### src/rtl/branch_resolve_unit.sv
// Odd-pipe branch resolver: accepts one decoded branch per handshake, registers the outcome, redirects fetch and holds flush.
// Optional macro BRANCH_HALFWORD_EN adds BRHZ/BRHNZ decoding.
module branch_resolve_unit #(
   parameter int ADDR_W       = 7,
   parameter int DATA_W       = 128,
   parameter int PREF_SLOT    = 3,
   parameter int FLUSH_CYCLES = 2
) (
   input  logic              clk,
   input  logic              reset,
   input  logic              in_valid,
   output logic              in_ready,
   input  logic [31:0]       inst_in_odd,
   input  logic              op_9_odd,
   input  logic              branch_number,
   input  logic [ADDR_W-1:0] pc_in,
   input  logic [DATA_W-1:0] ra_data_odd,
   input  logic [ADDR_W-1:0] addr_inst_ip,
   output logic              branch_taken,
   output logic              unit_reset,
   output logic [ADDR_W-1:0] op_addr,
   output logic              res_valid,
   output logic              flush,
   output logic              busy
);

   localparam int CNT_W = (FLUSH_CYCLES > 2) ? $clog2(FLUSH_CYCLES) : 1;

   localparam logic [8:0] OP_BR    = 9'h064;
   localparam logic [8:0] OP_BRA   = 9'h060;
   localparam logic [8:0] OP_BRZ   = 9'h040;
   localparam logic [8:0] OP_BRNZ  = 9'h042;
`ifdef BRANCH_HALFWORD_EN
   localparam logic [8:0] OP_BRHZ  = 9'h044;
   localparam logic [8:0] OP_BRHNZ = 9'h046;
`endif

   typedef enum logic [1:0] {IDLE, RESOLVE, FLUSH} state_t;

   state_t             state_q, state_d;
   logic [8:0]         op_q, op_d;
   logic [15:0]        i16_q, i16_d;
   logic               op9_q, op9_d;
   logic               bnum_q, bnum_d;
   logic [ADDR_W-1:0]  pc_q, pc_d;
   logic [31:0]        cond_q, cond_d;
   logic               res_valid_q, res_valid_d;
   logic               taken_q, taken_d;
   logic               ureset_q, ureset_d;
   logic [ADDR_W-1:0]  target_q, target_d;
   logic [CNT_W-1:0]   cnt_q, cnt_d;
   logic               flush_q, flush_d;

   logic               taken;
   logic [ADDR_W-1:0]  target;
   logic [ADDR_W-1:0]  imm;
   logic [ADDR_W-1:0]  rel;
   logic               unused_bits;

   // RT field and the non-preferred slots of RA play no part in branch resolution.
   assign unused_bits = ^{inst_in_odd[6:0], ra_data_odd};

   assign imm = ADDR_W'($signed(i16_q));
   assign rel = pc_q + imm;

   always_comb begin
      taken  = 1'b0;
      target = rel;
      if (op9_q) begin
         case (op_q)
            OP_BRA: begin
               taken  = 1'b1;
               target = imm;
            end
            OP_BR:    taken = 1'b1;
            OP_BRZ:   taken = (cond_q == 32'd0);
            OP_BRNZ:  taken = (cond_q != 32'd0);
`ifdef BRANCH_HALFWORD_EN
            OP_BRHZ:  taken = (cond_q[15:0] == 16'd0);
            OP_BRHNZ: taken = (cond_q[15:0] != 16'd0);
`endif
            default:  taken = 1'b0;
         endcase
      end
   end

   always_comb begin
      state_d     = state_q;
      op_d        = op_q;
      i16_d       = i16_q;
      op9_d       = op9_q;
      bnum_d      = bnum_q;
      pc_d        = pc_q;
      cond_d      = cond_q;
      res_valid_d = 1'b0;
      taken_d     = 1'b0;
      ureset_d    = 1'b0;
      target_d    = target_q;
      cnt_d       = cnt_q;
      flush_d     = (state_q == FLUSH);
      case (state_q)
         IDLE: begin
            if (in_valid) begin
               op_d    = inst_in_odd[31:23];
               i16_d   = inst_in_odd[22:7];
               op9_d   = op_9_odd;
               bnum_d  = branch_number;
               pc_d    = pc_in;
               cond_d  = ra_data_odd[32*PREF_SLOT +: 32];
               state_d = RESOLVE;
            end
         end
         RESOLVE: begin
            res_valid_d = 1'b1;
            taken_d     = taken;
            ureset_d    = taken & ~bnum_q;
            target_d    = target;
            if (taken && (FLUSH_CYCLES > 0)) begin
               state_d = FLUSH;
               cnt_d   = CNT_W'(FLUSH_CYCLES - 1);
            end else begin
               state_d = IDLE;
            end
         end
         FLUSH: begin
            if (cnt_q == '0) begin
               state_d = IDLE;
            end else begin
               cnt_d = cnt_q - CNT_W'(1);
            end
         end
         default: state_d = IDLE;
      endcase
   end

   always_ff @(posedge clk) begin
      if (reset) begin
         state_q     <= IDLE;
         op_q        <= '0;
         i16_q       <= '0;
         op9_q       <= 1'b0;
         bnum_q      <= 1'b0;
         pc_q        <= '0;
         cond_q      <= '0;
         res_valid_q <= 1'b0;
         taken_q     <= 1'b0;
         ureset_q    <= 1'b0;
         target_q    <= '0;
         cnt_q       <= '0;
         flush_q     <= 1'b0;
      end else begin
         state_q     <= state_d;
         op_q        <= op_d;
         i16_q       <= i16_d;
         op9_q       <= op9_d;
         bnum_q      <= bnum_d;
         pc_q        <= pc_d;
         cond_q      <= cond_d;
         res_valid_q <= res_valid_d;
         taken_q     <= taken_d;
         ureset_q    <= ureset_d;
         target_q    <= target_d;
         cnt_q       <= cnt_d;
         flush_q     <= flush_d;
      end
   end

   // Flush is delayed one cycle from the FLUSH state so it starts right after the taken pulse.
   assign in_ready     = ~reset & (state_q == IDLE);
   assign busy         = (state_q != IDLE);
   assign res_valid    = res_valid_q;
   assign branch_taken = taken_q;
   assign unit_reset   = ureset_q;
   assign flush        = flush_q;
   assign op_addr      = reset ? '0 : (taken_q ? target_q : addr_inst_ip);

endmodule
### config.mk
export PLATFORM = ihp-sg13g2
export DESIGN_NAME = branch_resolve_unit
export DESIGN_NICKNAME = d
export VERILOG_FILES = /design/src/rtl/branch_resolve_unit.sv
export SDC_FILE = /design/constraint.sdc
export NUM_CORES = 1
export LEC_CHECK = 0
export BUFFER_PORTS_ARGS = -buffer_cell sg13g2_buf_2
export CAP_MARGIN = 0
export CORE_MARGIN = 30
export CORE_UTILIZATION = 48
export DETAILED_ROUTE_END_ITERATION = 10
export PLACE_DENSITY_LB_ADDON = 0.08
export SLEW_MARGIN = 5
export SYNTH_ARGS = -nofsm -noshare
export SYNTH_HDL_FRONTEND = slang
export SYNTH_SLANG_ARGS = --single-unit
### constraint.sdc
create_clock -name clk -period 1.32 [get_ports clk]
set_input_delay 0.066 -clock clk [delete_from_list [all_inputs] [get_ports clk]]
set_output_delay 0.066 -clock clk [all_outputs]
set_load 0.01 [all_outputs]
======== Word level (Yosys, flattened, before mapping) ========
Cells that the tools add are included.
storage, ports and cells
  register bits ........................... 71
  latch bits .............................. 0
  bits in writable memories ............... 0
  memory bits (read-only) ................. 0
  bits of input ports ..................... 179
  output and inout bits ................... 13
  logic and storage cells ................. 53
  memories ................................ 0
operators by class
  $add $sub $neg .......................... 2
  $mul .................................... 0
  divide/modulo/power cells ............... 0
  magnitude comparators ................... 0
  equality and inequality tests ........... 9
  shifts and indexed selects .............. 0
  multiplexer cells ....................... 14
  bitwise logic cells ..................... 5
  reductions and logical operators ........ 10
operators by type and width
  operator               number
  $eq A9 B7 Y1 const B   4
  $logic_not A32 Y1      1
  $reduce_bool A32 Y1    1
  $mux W7                4
  $add A7 B7 Y7          1
  $mux W2                3
  $ne A2 B2 Y1 const B   3
  $pmux W2 S3            1
  $reduce_and A2 Y1      3
  $mux W1                4
  $reduce_bool A2 Y1     2
  $reduce_or A2 Y1       2
  $not A1 Y1             3
  $pmux W1 S3            1
  $and A1 B1 Y1          2
  $eq A2 B1 Y1 const B   1
  $eq A2 B2 Y1 const B   1
  $logic_not A2 Y1       1
  $pmux W1 S2            1
  $sub A1 B1 Y1 const B  1

======== Depth between registers and ports, before layout ========
Gate-level depths: netlist of the first run.
  word-level depth ........................ 6
  mapped depth ............................ 8
  depth with buffers taken out ............ 7

======== Worst setup path after synthesis of the first run ========
OpenSTA, ideal clock, no wires.
  path type ............................... reg-to-reg
  from .................................... register i16_q[2]
  to ...................................... register target_q[6]
  setup time .............................. 0.123 ns
  data arrival time ....................... 1.018 ns
  setup slack ............................. 0.178 ns
  stages on the path, launching flop included .. 8
  buffers on the path ..................... 0
  period minus slack after synthesis ...... 1.142 ns
  cells stage by stage .................... dfrbpq_1 -> nand2_2 -> a221oi_1 -> a21o_2 -> a221oi_1 -> nand3b_1 -> xnor2_1 -> a21oi_1
on the way
  word-level cells in the longest chain between the ends .. 3
ends and longest elaborated chain
  item                    RTL line  text
  start, declared         42        logic [15:0] i16_q, i16_d;
  start signal, assigned  154       i16_q <= i16_d;
  $add A7 B7 Y7 *         64        assign rel = pc_q + imm;
  $mux W7                 70        case (op_q)
  $mux W7 *               69        if (op9_q) begin
  end signal, assigned    162       target_q <= target_d;
  end, declared           50        logic [ADDR_W-1:0] target_q, target_d;
Mark *: on every way between the ends. The rest lies on a longest branch, timed or not.
A chain may end at the register's enable or synchronous reset.

======== Worst setup path in the final report of the first run ========
  from .................................... register i16_q[3]
  to ...................................... register target_q[5]
The elaborated chain is that of the path after synthesis.

==> metrics.txt, run 1 <==
Global Route Usage Sum under 10%; internal power 0.00426 W; critical path's largest stage delay 260 ps; detailed-placement wirelength estimate about 11000 um; critical path launch point i16_q[3]$_SDFFE_PP0P_; post-synthesis cell area 0.00639 mm^2; worst vdd rail ir drop approximately 6.5 mV; effective utilization at floorplan 49.1%; synthesis-to-finish area growth 46.1%; clock sink count 71; DRC errors left 0; leading cell types by total area after synthesis dfrbpq_1, nand2_1, a21oi_1; headroom to the max-slew limit 92.5%; worst setup path endpoint target_q[5]$_SDFFE_PP0P_; total power divided by cell area 551 mW/mm^2; Well-Tap Cells 0; post-placement worst setup slack 16.2 ps; final-layout worst hold slack 246 ps; Peak Freq ~810 MHz; largest net degree at the start of global routing 17; worst-skew pair later-pin latency 330 ps; wire length of the first global-routing pass 22100 um; per-instance average area after synthesis 15.5 um^2; leading area contributor after synthesis dfrbpq_1; placeable core region 0.0130 mm^2; vias in the first global route 3448; worst-path maximum fanout 6; kind of path behind the tightest hold check reg2reg; final clock period utilization by the worst path 93.6%; detailed-route via count about 3400; fraction of power consumed by combinational cells 10.0%; class of the most critical setup path reg2reg; final estimated routing congestion in global placement 0.533; master of the slowest instance on the critical path or4_1; destination of the worst register-to-register timing path target_q[5]$_SDFFE_PP0P_; fill cell instance count of the final layout 615; fraction of the yosys area taken by sequential cells 54.4%; Diodes inserted 0; number of warnings reported in the yosys synthesis log 1; clock tree root buffer cell buf_4; Cells after Synth 412; multi-input logic area 0.00276 mm^2; clock group share of total power between 20% and 30%; total length of routed wires 14200 um; Netlist cell types 29; Maximum Capacitance Violations 0; run status finished with violations; total grt overflow 0; Die Span Y 175 um; Hold Violations, Final 0; depth of the worst hold-timing path 1; post-CTS clock slew at the launch and capture registers of the worst setup and hold paths 30 ps; failing checks max-fanout violations; Chip Width 175 um; proportion of netlist area held by the largest area contributor 54.4%; Worst Path Arrival 1430 ps; DRT Pass-1 Iters 4; Port Buffers 79; critical-path cell list and2_1 -> and2_1 -> or4_1 -> a21oi_2 -> nand3b_1 -> a22oi_1 -> a221oi_1; CTS tree built; clock period minus final worst setup slack 1240 ps; setup ws final 84.5 ps; initial antenna violation count 0; FF/Latch Area 0.00349 mm^2; Layout Nets 842; WL per Instance 21.2 um; number of max-slew violations in the final report 0; Via density 5.09; required time at the worst-slack endpoint 1510 ps; starting DRC count in detailed routing about 180; final antenna-violating net count 0; # rows 30; worst-case reg-to-reg path depth 7; slack of the worst reg-to-reg path between 80 and 90 ps; type of element launching the critical path flip-flop; cell repeated most along the worst path and2_1; Worst Max-Slew Pin Slew roughly 190 ps; share of total power in sequential cells 60.3%; final setup violation count 0; max-fanout violation count 1; full die area 0.0308 mm^2; endpoint kind of the worst setup timing path flip-flop; number of top-level design ports 192; net switching share of the total power 17.2%; layout cell share with drive strength beyond 1 18.8%; leak pwr 292 nW; FF+latch count, synth 71; RR Startpoint i16_q[3]$_SDFFE_PP0P_; Worst Min Path Start bnum_q$_SDFFE_PP0P_; net load switching power 0.000884 W; Clock Skew 3.46 ps; CTS H-tree lvls 4; CTS buffer count 17; number of buffers on the longest clock path 2
## registers in the layout (all words and copies together), names as in the netlist
| register | flops |
|---|---|
| unit_reset | 1 |
| bnum_q | 1 |
| state_q | 2 |
| flush | 1 |
| res_valid | 1 |
| target_q | 7 |
| branch_taken | 1 |
| pc_q | 7 |
| cond_q | 32 |
| cnt_q | 1 |
| i16_q | 7 |
| op9_q | 1 |
| op_q | 9 |
## synth_stat cells
| cell type | number |
|---|---|
| nand2_1 | 137 |
| a21oi_1 | 72 |
| dfrbpq_1 | 71 |
| buf_1 | 22 |
| nor2_1 | 20 |
| nor4_1 | 10 |
| nand2b_1 | 9 |
| and2_1 | 7 |
| nor3_1 | 6 |
| o21ai_1 | 6 |
| xnor2_1 | 6 |
| inv_1 | 5 |
| a221oi_1 | 4 |
| a22oi_1 | 4 |
| nand3_1 | 4 |
| nor2b_1 | 4 |
| or2_1 | 4 |
| xor2_1 | 4 |
| nand3b_1 | 3 |
| nand4_1 | 3 |
| a21o_2 | 2 |
| nand2_2 | 2 |
| a21oi_2 | 1 |
| and4_1 | 1 |
| buf_2 | 1 |
| buf_8 | 1 |
| nor2_2 | 1 |
| or4_1 | 1 |
| tiehi | 1 |
## cells by family after synthesis
kind of cell	count (synthesis)	share of synthesized area (%)
XOR/XNOR	10	2.27
AND/OR/NAND/NOR	212	26.4
other	1	0.114
flip-flops	71	54.4
buffers and inverters	29	3.43
AO/OA/AOI/OAI	89	13.3
## power by group through the flow
stage | clock, W | sequential [W] | combinational, W
after global routing | 0.00165 | 0.00311 | 0.000568
final | 0.00153 | 0.00310 | 0.000513
after global placement | 0 | 0.00312 | 0.000376
after floorplan | 0 | 0.00311 | 0.000226
after detailed placement | 0 | 0.00312 | 0.000384
after CTS | 0.00157 | 0.00309 | 0.000494
## critical path: cells and delay by family (launching register included)
| family | cells | cell delay (ps) |
|---|---|---|
| AOI/OAI and AO/OA | 3 | 320 |
| DFF | 1 | 230 |
| and+or+nand+nor | 4 | 550 |
## cell type report
| type | instances | share of cell area, % |
|---|---|---|
| multi-input combinational | 311 | 29.5 |
| inverter | 5 | 0.291 |
| clock inverter | 9 | 0.525 |
| timing repair buffer | 186 | 22.6 |
| tie | 71 | 5.52 |
| sequential | 71 | 37.4 |
| clock buffer | 17 | 4.20 |
## cells in the final DEF, fill, tap and decap left out, types with 5 or more instances in the layout
master / instances
o21ai_1: 6
buf_8: 20
tiehi: 71
nor4_1: 5
inv_1: 14
nor2_1: 20
nor3_1: 5
xnor2_1: 6
buf_1: 38
nor4_2: 5
nand2b_1: 9
buf_2: 84
nand2_1: 137
a21oi_1: 71
dfrbpq_1: 65
dfrbpq_2: 6
dlygate4sd3_1: 59
and2_1: 7
## worst min-delay path by stage
stage                       endpoint
2_1_floorplan   res_valid$_SDFF_PP0_
3_3_place_gp   unit_reset$_SDFF_PP0_
3_5_place_dp   unit_reset$_SDFF_PP0_
4_1_cts        unit_reset$_SDFF_PP0_
5_1_grt        unit_reset$_SDFF_PP0_
6_report       unit_reset$_SDFF_PP0_
## per-layer routing
layer / track usage, % / wire length (um) / up-vias
Metal5: 0 / 0 / -
Metal3: 8.84 / 5460 / 51
Metal4: 0.0721 / 299 / 0
Metal1: - / - / 1873
Metal2: 17.3 / 8420 / 1489
## per-stage QoR
step / util [%] / total power [W] / TNS, ps / instance area, um^2 / instances
after floorplan: - / 0.00333 / 0 / 6900 / 482
after global placement: 59.7 / 0.00349 / 0 / 7770 / 574
after detailed placement: 59.7 / 0.00351 / 0 / 7770 / 574
after CTS: 70.7 / 0.00515 / 0 / 9200 / 662
after global routing: 71.8 / 0.00532 / -1.92 / 9340 / 670
final: 71.8 / 0.00514 / 0 / 9340 / 670
## what timing repair did
| item | CTS | global route |
|---|---|---|
| setup endpoints to repair | 2 | 7 |
| endpoints found under the hold margin | 60 | 0 |
| pin swaps | 2 | 8 |
| hold buffers | 59 | 0 |
| setup buffers | 3 | 8 |
| resized for setup | 0 | 14 |
(Power assumes the default switching activity.)
==> inputs of run 2 (changes only) <==
--- a/config.mk
+++ b/config.mk
@@ -11,6 +11,7 @@
 export CORE_UTILIZATION = 48
 export DETAILED_ROUTE_END_ITERATION = 10
 export PLACE_DENSITY_LB_ADDON = 0.08
+export RECOVER_POWER = 100
 export SLEW_MARGIN = 5
 export SYNTH_ARGS = -nofsm -noshare
 export SYNTH_HDL_FRONTEND = slang
==> run 2 against run 1 <==
Against the previous run: the run still ends with max-fanout violations unresolved; worst setup slack about the same; cell area decreased by 0.60%; total power decreased by 0.18%; sequential cell count unchanged; sequential share of layout area increased by 0.23 points; worst hold slack got worse by 0.73 ps; largest power group unchanged.
==> metrics.txt, run 2 (synthesized netlist as in run 1, its figures left out) <==
Clock Skew 2.92 ps; Global Route Usage Sum 6.31%; headroom to the max-slew limit 92.4%; cell repeated most along the worst path and2_1; leak pwr 292 nW; clock period minus final worst setup slack 1240 ps; CTS buffer count 17; Metal4 routed wirelength 236 um; vias in the first global route around 3400; RR Startpoint i16_q[3]$_SDFFE_PP0P_; clock sink count 71; highest signal layer in the routed design Metal4; DRT Pass-1 Iters 4; total grt overflow 0; detailed-route via count 3420; final setup violation count 0; Via density roughly 5.1; Layout Nets 842; critical-path cell list and2_1 -> and2_1 -> or4_1 -> a21oi_2 -> nand3b_1 -> a22oi_1 -> a221oi_1; effective utilization at floorplan 49.1%; top register by number of flip-flops cond_q; class of the most critical setup path reg2reg; fill cell instance count of the final layout around 630; max reg flops 32; type of element launching the critical path flip-flop; Hold Violations, Final 0; final estimated routing congestion in global placement 0.533; failing checks max-fanout violations; critical path buffer and inverter count 0; kind of path behind the tightest hold check reg2reg; final antenna-violating net count 0; Chip Width between 150 and 200 um; required time at the worst-slack endpoint 1520 ps; detailed-placement wirelength estimate 10600 um; synthesis-to-finish area growth 45.2%; share of total power in sequential cells 60.4%; setup TNS 0 ps; Maximum Capacitance Violations 0; max-fanout violation count 1; run status finished with violations; total length of routed wires 14200 um; number of max-slew violations in the final report 0; starting DRC count in detailed routing 170; total power divided by cell area 553 mW/mm^2; initial antenna violation count 0; net load switching power roughly 0.00088 W; CTS tree built; Diodes inserted 0; critical path's largest stage delay ~260 ps; most frequent standard cell in the layout excluding fill and tap cells nand2_1; Well-Tap Cells 0; leading registers by flop count cond_q (32), op_q (9); commonest cells after routing, fill and taps aside nand2_1, a21oi_1, tiehi, buf_2, dfrbpq_1; number of top-level design ports about 190; Worst Min Path Start bnum_q$_SDFFE_PP0P_; post-placement worst setup slack ~16 ps; WL per Instance between 20 and 25 um; Worst Max-Slew Pin Slew 191 ps; final-layout worst hold slack 246 ps; DRC errors left 0; Peak Freq 809 MHz; Port Buffers 79; clock tree root buffer cell buf_4; # rows 30; critical path launch point i16_q[3]$_SDFFE_PP0P_; CTS H-tree lvls 4; worst-path maximum fanout 6; master of the slowest instance on the critical path or4_1; fraction of power consumed by combinational cells 9.8%; setup ws final 84.2 ps; endpoint kind of the worst setup timing path flip-flop; layout cell share with drive strength beyond 1 15.8%; largest net degree at the start of global routing 17; internal power 0.00425 W; Top delay family on crit path simple AND/OR/NAND/NOR gates; Worst Path Arrival about 1400 ps; full die area a little over 0.03 mm^2; Die Span Y 175 um; Power Total 0.00513 W; post-CTS clock slew at the launch and capture registers of the worst setup and hold paths 30 ps; number of buffers on the longest clock path 2; Metal3 wirelength from detailed routing ~5500 um; wl on Metal2 8500 um; FF/Latch Area between 0.003 and 0.004 mm^2; placeable core region 0.0130 mm^2; clock group share of total power 29.8%; worst-skew pair later-pin latency 330 ps; net switching share of the total power between 15 and 20%; wire length of the first global-routing pass 22100 um; final clock period utilization by the worst path 93.6%; multi-input logic area ~0.0028 mm^2; worst vdd rail ir drop 6.49 mV
run 2: area by class of cell:
class	instances	share of cell area, %
inverter	5	0.293
clock buffer	17	4.22
sequential	71	37.6
timing repair buffer	186	22.1
clock inverter	9	0.528
multi-input combinational	311	29.7
tie	71	5.55
run 2: power by group through the flow:
stage,Combinational [W],Clock [W],Sequential (W)
2_1_floorplan,0.000226,0,0.00311
3_3_place_gp,0.000376,0,0.00312
3_5_place_dp,0.000384,0,0.00312
4_1_cts,0.000494,0.00157,0.00309
5_1_grt,0.000558,0.00165,0.00311
6_report,0.000503,0.00153,0.00310
run 2: path summary, 6_finish.rpt:
kind	endpoint	depth (start not counted)	slack (ps)
setup / recovery	target_q[5]$_SDFFE_PP0P_	7	80
hold / removal	unit_reset$_SDFF_PP0_	1	250
setup reg to reg	target_q[5]$_SDFFE_PP0P_	7	80
hold reg to reg	unit_reset$_SDFF_PP0_	1	250
run 2: layer usage:
layer	vias up	track usage, %
Metal3	44	8.84
Metal2	1503	17.3
Metal1	1873	-
Metal5	-	0
Metal4	0	0.0721
run 2: metrics by stage:
step | util (%) | std cells | instance area [um^2]
floorplan | - | 482 | 6900
global placement | 59.7 | 574 | 7770
detailed placement | 59.7 | 574 | 7770
CTS | 70.7 | 662 | 9200
global route | 71.4 | 670 | 9280
finish | 71.4 | 670 | 9280
run 2: repair_timing:
action                     CTS  global route
hold buffers                59             0
setup buffers                3             8
gates resized for setup      0            14
hold endpoints to repair    60             0
pin swaps                    2             8
setup endpoints to repair    2             7
==> inputs of run 3 (changes only) <==
--- a/config.mk
+++ b/config.mk
@@ -5,11 +5,11 @@
 export SDC_FILE = /design/constraint.sdc
 export NUM_CORES = 1
 export LEC_CHECK = 0
-export BUFFER_PORTS_ARGS = -buffer_cell sg13g2_buf_2
 export CAP_MARGIN = 0
 export CORE_MARGIN = 30
-export CORE_UTILIZATION = 48
+export CORE_UTILIZATION = 62
 export DETAILED_ROUTE_END_ITERATION = 10
+export DONT_BUFFER_PORTS = 1
 export PLACE_DENSITY_LB_ADDON = 0.08
 export RECOVER_POWER = 100
 export SLEW_MARGIN = 5
==> run 3 against run 2 <==
Against the previous run: the run still ends with max-fanout violations unresolved; die area decreased by 15%; wire length increased by 14%; clock-buffer cell count unchanged; global-route usage increased by 1.3 points; clock power about the same; cell count decreased by 11%; non-clock buffer count decreased by 74; largest power group unchanged; highest routed layer unchanged.
==> metrics.txt, run 3 (synthesized netlist as in run 1, its figures left out) <==
run status finished with violations; failing checks max-fanout violations; multi-input logic area around 0.0028 mm^2; Port Buffers 0; FF/Latch Area 0.00349 mm^2; max reg flops 32; critical-path cell list nand2_2 -> a221oi_1 -> a21o_2 -> a221oi_1 -> nand3b_1 -> xnor2_1 -> a21oi_1; full die area approximately 0.026 mm^2; leading registers by flop count cond_q (32), op_q (9); placeable core region 0.00995 mm^2; final instance area 0.00871 mm^2; clock sink count just over 70; detailed-route via count about 3500; worst vdd rail ir drop 8.56 mV; GRT Max-Usage Layer Metal2; instance area at placement between 0.006 and 0.007 mm^2; most frequent standard cell in the layout excluding fill and tap cells nand2_1; commonest cells after routing, fill and taps aside nand2_1, a21oi_1, tiehi, dfrbpq_1, dlygate4sd3_1; worst-skew pair later-pin latency 330 ps; type of element launching the critical path flip-flop; number of buffers on the longest clock path 2; DRC errors left 0; Layout Nets 768; CTS buffer count 17; clock period minus final worst setup slack 1290 ps; Metal3 track utilization from global routing 10.4%; total length of routed wires 16200 um; Power Total 0.00512 W; Worst Path Arrival between 1000 and 1500 ps; master of the slowest instance on the critical path a221oi_1; headroom to the max-slew limit 90.1%; largest net degree at the start of global routing 64; effective utilization at floorplan between 60% and 70%; critical path's largest stage delay approximately 260 ps; number of max-slew violations in the final report 0; Via density 5.86; Global Route Usage Sum under 10%; final estimated routing congestion in global placement 0.541; setup TNS 0 ps; starting DRC count in detailed routing approximately 280; Chip Width 162 um; initial antenna violation count 0; required time at the worst-slack endpoint between 1500 and 2000 ps; DRT Pass-1 Iters 4; CTS H-tree lvls 4; Worst Max-Slew Pin Slew 248 ps; final antenna-violating net count 0; Diodes inserted 0; Global Route Metal2 Usage 21.5%; Maximum Capacitance Violations 0; GRT Metal4 Usage 0.0690%; CTS tree built; leak pwr 151 nW; Clock Skew 6.11 ps; class of the most critical setup path reg2reg; critical path buffer and inverter count 0; fill cell instance count of the final layout 302; number of top-level design ports 192; Peak Freq a little under 800 MHz; detailed-placement wirelength estimate between 9000 and 10000 um; final clock period utilization by the worst path 97.9%; total grt overflow 0; endpoint kind of the worst setup timing path flip-flop; cell repeated most along the worst path a221oi_1; kind of path behind the tightest hold check in2reg; final setup violation count 0; # rows 26; vias in the first global route around 3300; max-fanout violation count 1; WL per Instance 27.2 um; Die Span Y around 160 um; layout cell share with drive strength beyond 1 7.89%; total power divided by cell area 587 mW/mm^2; clock tree root buffer cell buf_4; post-CTS clock slew at the launch and capture registers of the worst setup and hold paths 40 ps; Hold Violations, Final 0; Well-Tap Cells 0; synthesis-to-finish area growth 36.3%; top register by number of flip-flops cond_q; slack of the worst reg-to-reg path approximately 28 ps; Top delay family on crit path compound AO/OA/AOI/OAI gates; worst-path maximum fanout 5; wire length of the first global-routing pass 22500 um
[run 3: worst min-delay path: cells and delay by family]
kind | cells | cell delay, ps
AOI/OAI and AO/OA | 1 | 80
and+or+nand+nor | 2 | 220
[run 3: layout make-up]
cell class / instances / area share, %
Inverter: 5 / 0.312
Timing Repair Buffer: 112 / 16.4
Tie cell: 71 / 5.92
Multi-Input combinational cell: 311 / 32.3
Clock buffer: 17 / 4.50
Clock inverter: 9 / 0.562
Sequential cell: 71 / 40.0
[run 3: power by group]
part,switching (W),internal (W)
Sequential,0.0000579,0.00305
Combinational,0.000244,0.000223
Clock,0.000611,0.000933
[run 3: through the flow]
step | utilization [%] | setup slack, ps | instances | hold WS, ps
detailed placement | 69.8 | 1.80 | 484 | 159
global route | 87.5 | -59.9 | 596 | 80.4
global placement | 69.8 | 53.7 | 484 | 152
finish | 87.5 | 28.2 | 596 | 100
floorplan | - | 178 | 482 | 129
CTS | 84.7 | 13.3 | 574 | 44.5
[run 3: worst paths after layout]
path	from	to	cells after the start
worst max-delay path	pc_q[2]$_SDFFE_PP0P_	target_q[6]$_SDFFE_PP0P_	7
worst min-delay path	in_valid	cond_q[19]$_SDFFE_PP0P_	3
worst max register to register	pc_q[2]$_SDFFE_PP0P_	target_q[6]$_SDFFE_PP0P_	7
worst min register to register	bnum_q$_SDFFE_PP0P_	unit_reset$_SDFF_PP0_	1
[run 3: what timing repair did]
action | in CTS | in global routing
hold buffers | 63 | 0
setup buffers | 1 | 12
endpoints found under the hold margin | 71 | 0
gates resized for setup | 0 | 20
pin swaps | 1 | 9
setup endpoints to repair | 1 | 10
[run 3: routing by layer]
metal	routed length, um	vias up	part of all wire (%)
Metal1	-	1728	-
Metal2	8860	1618	55
Metal3	6530	149	40
Metal4	812	0	5.0
Metal5	0	-	0
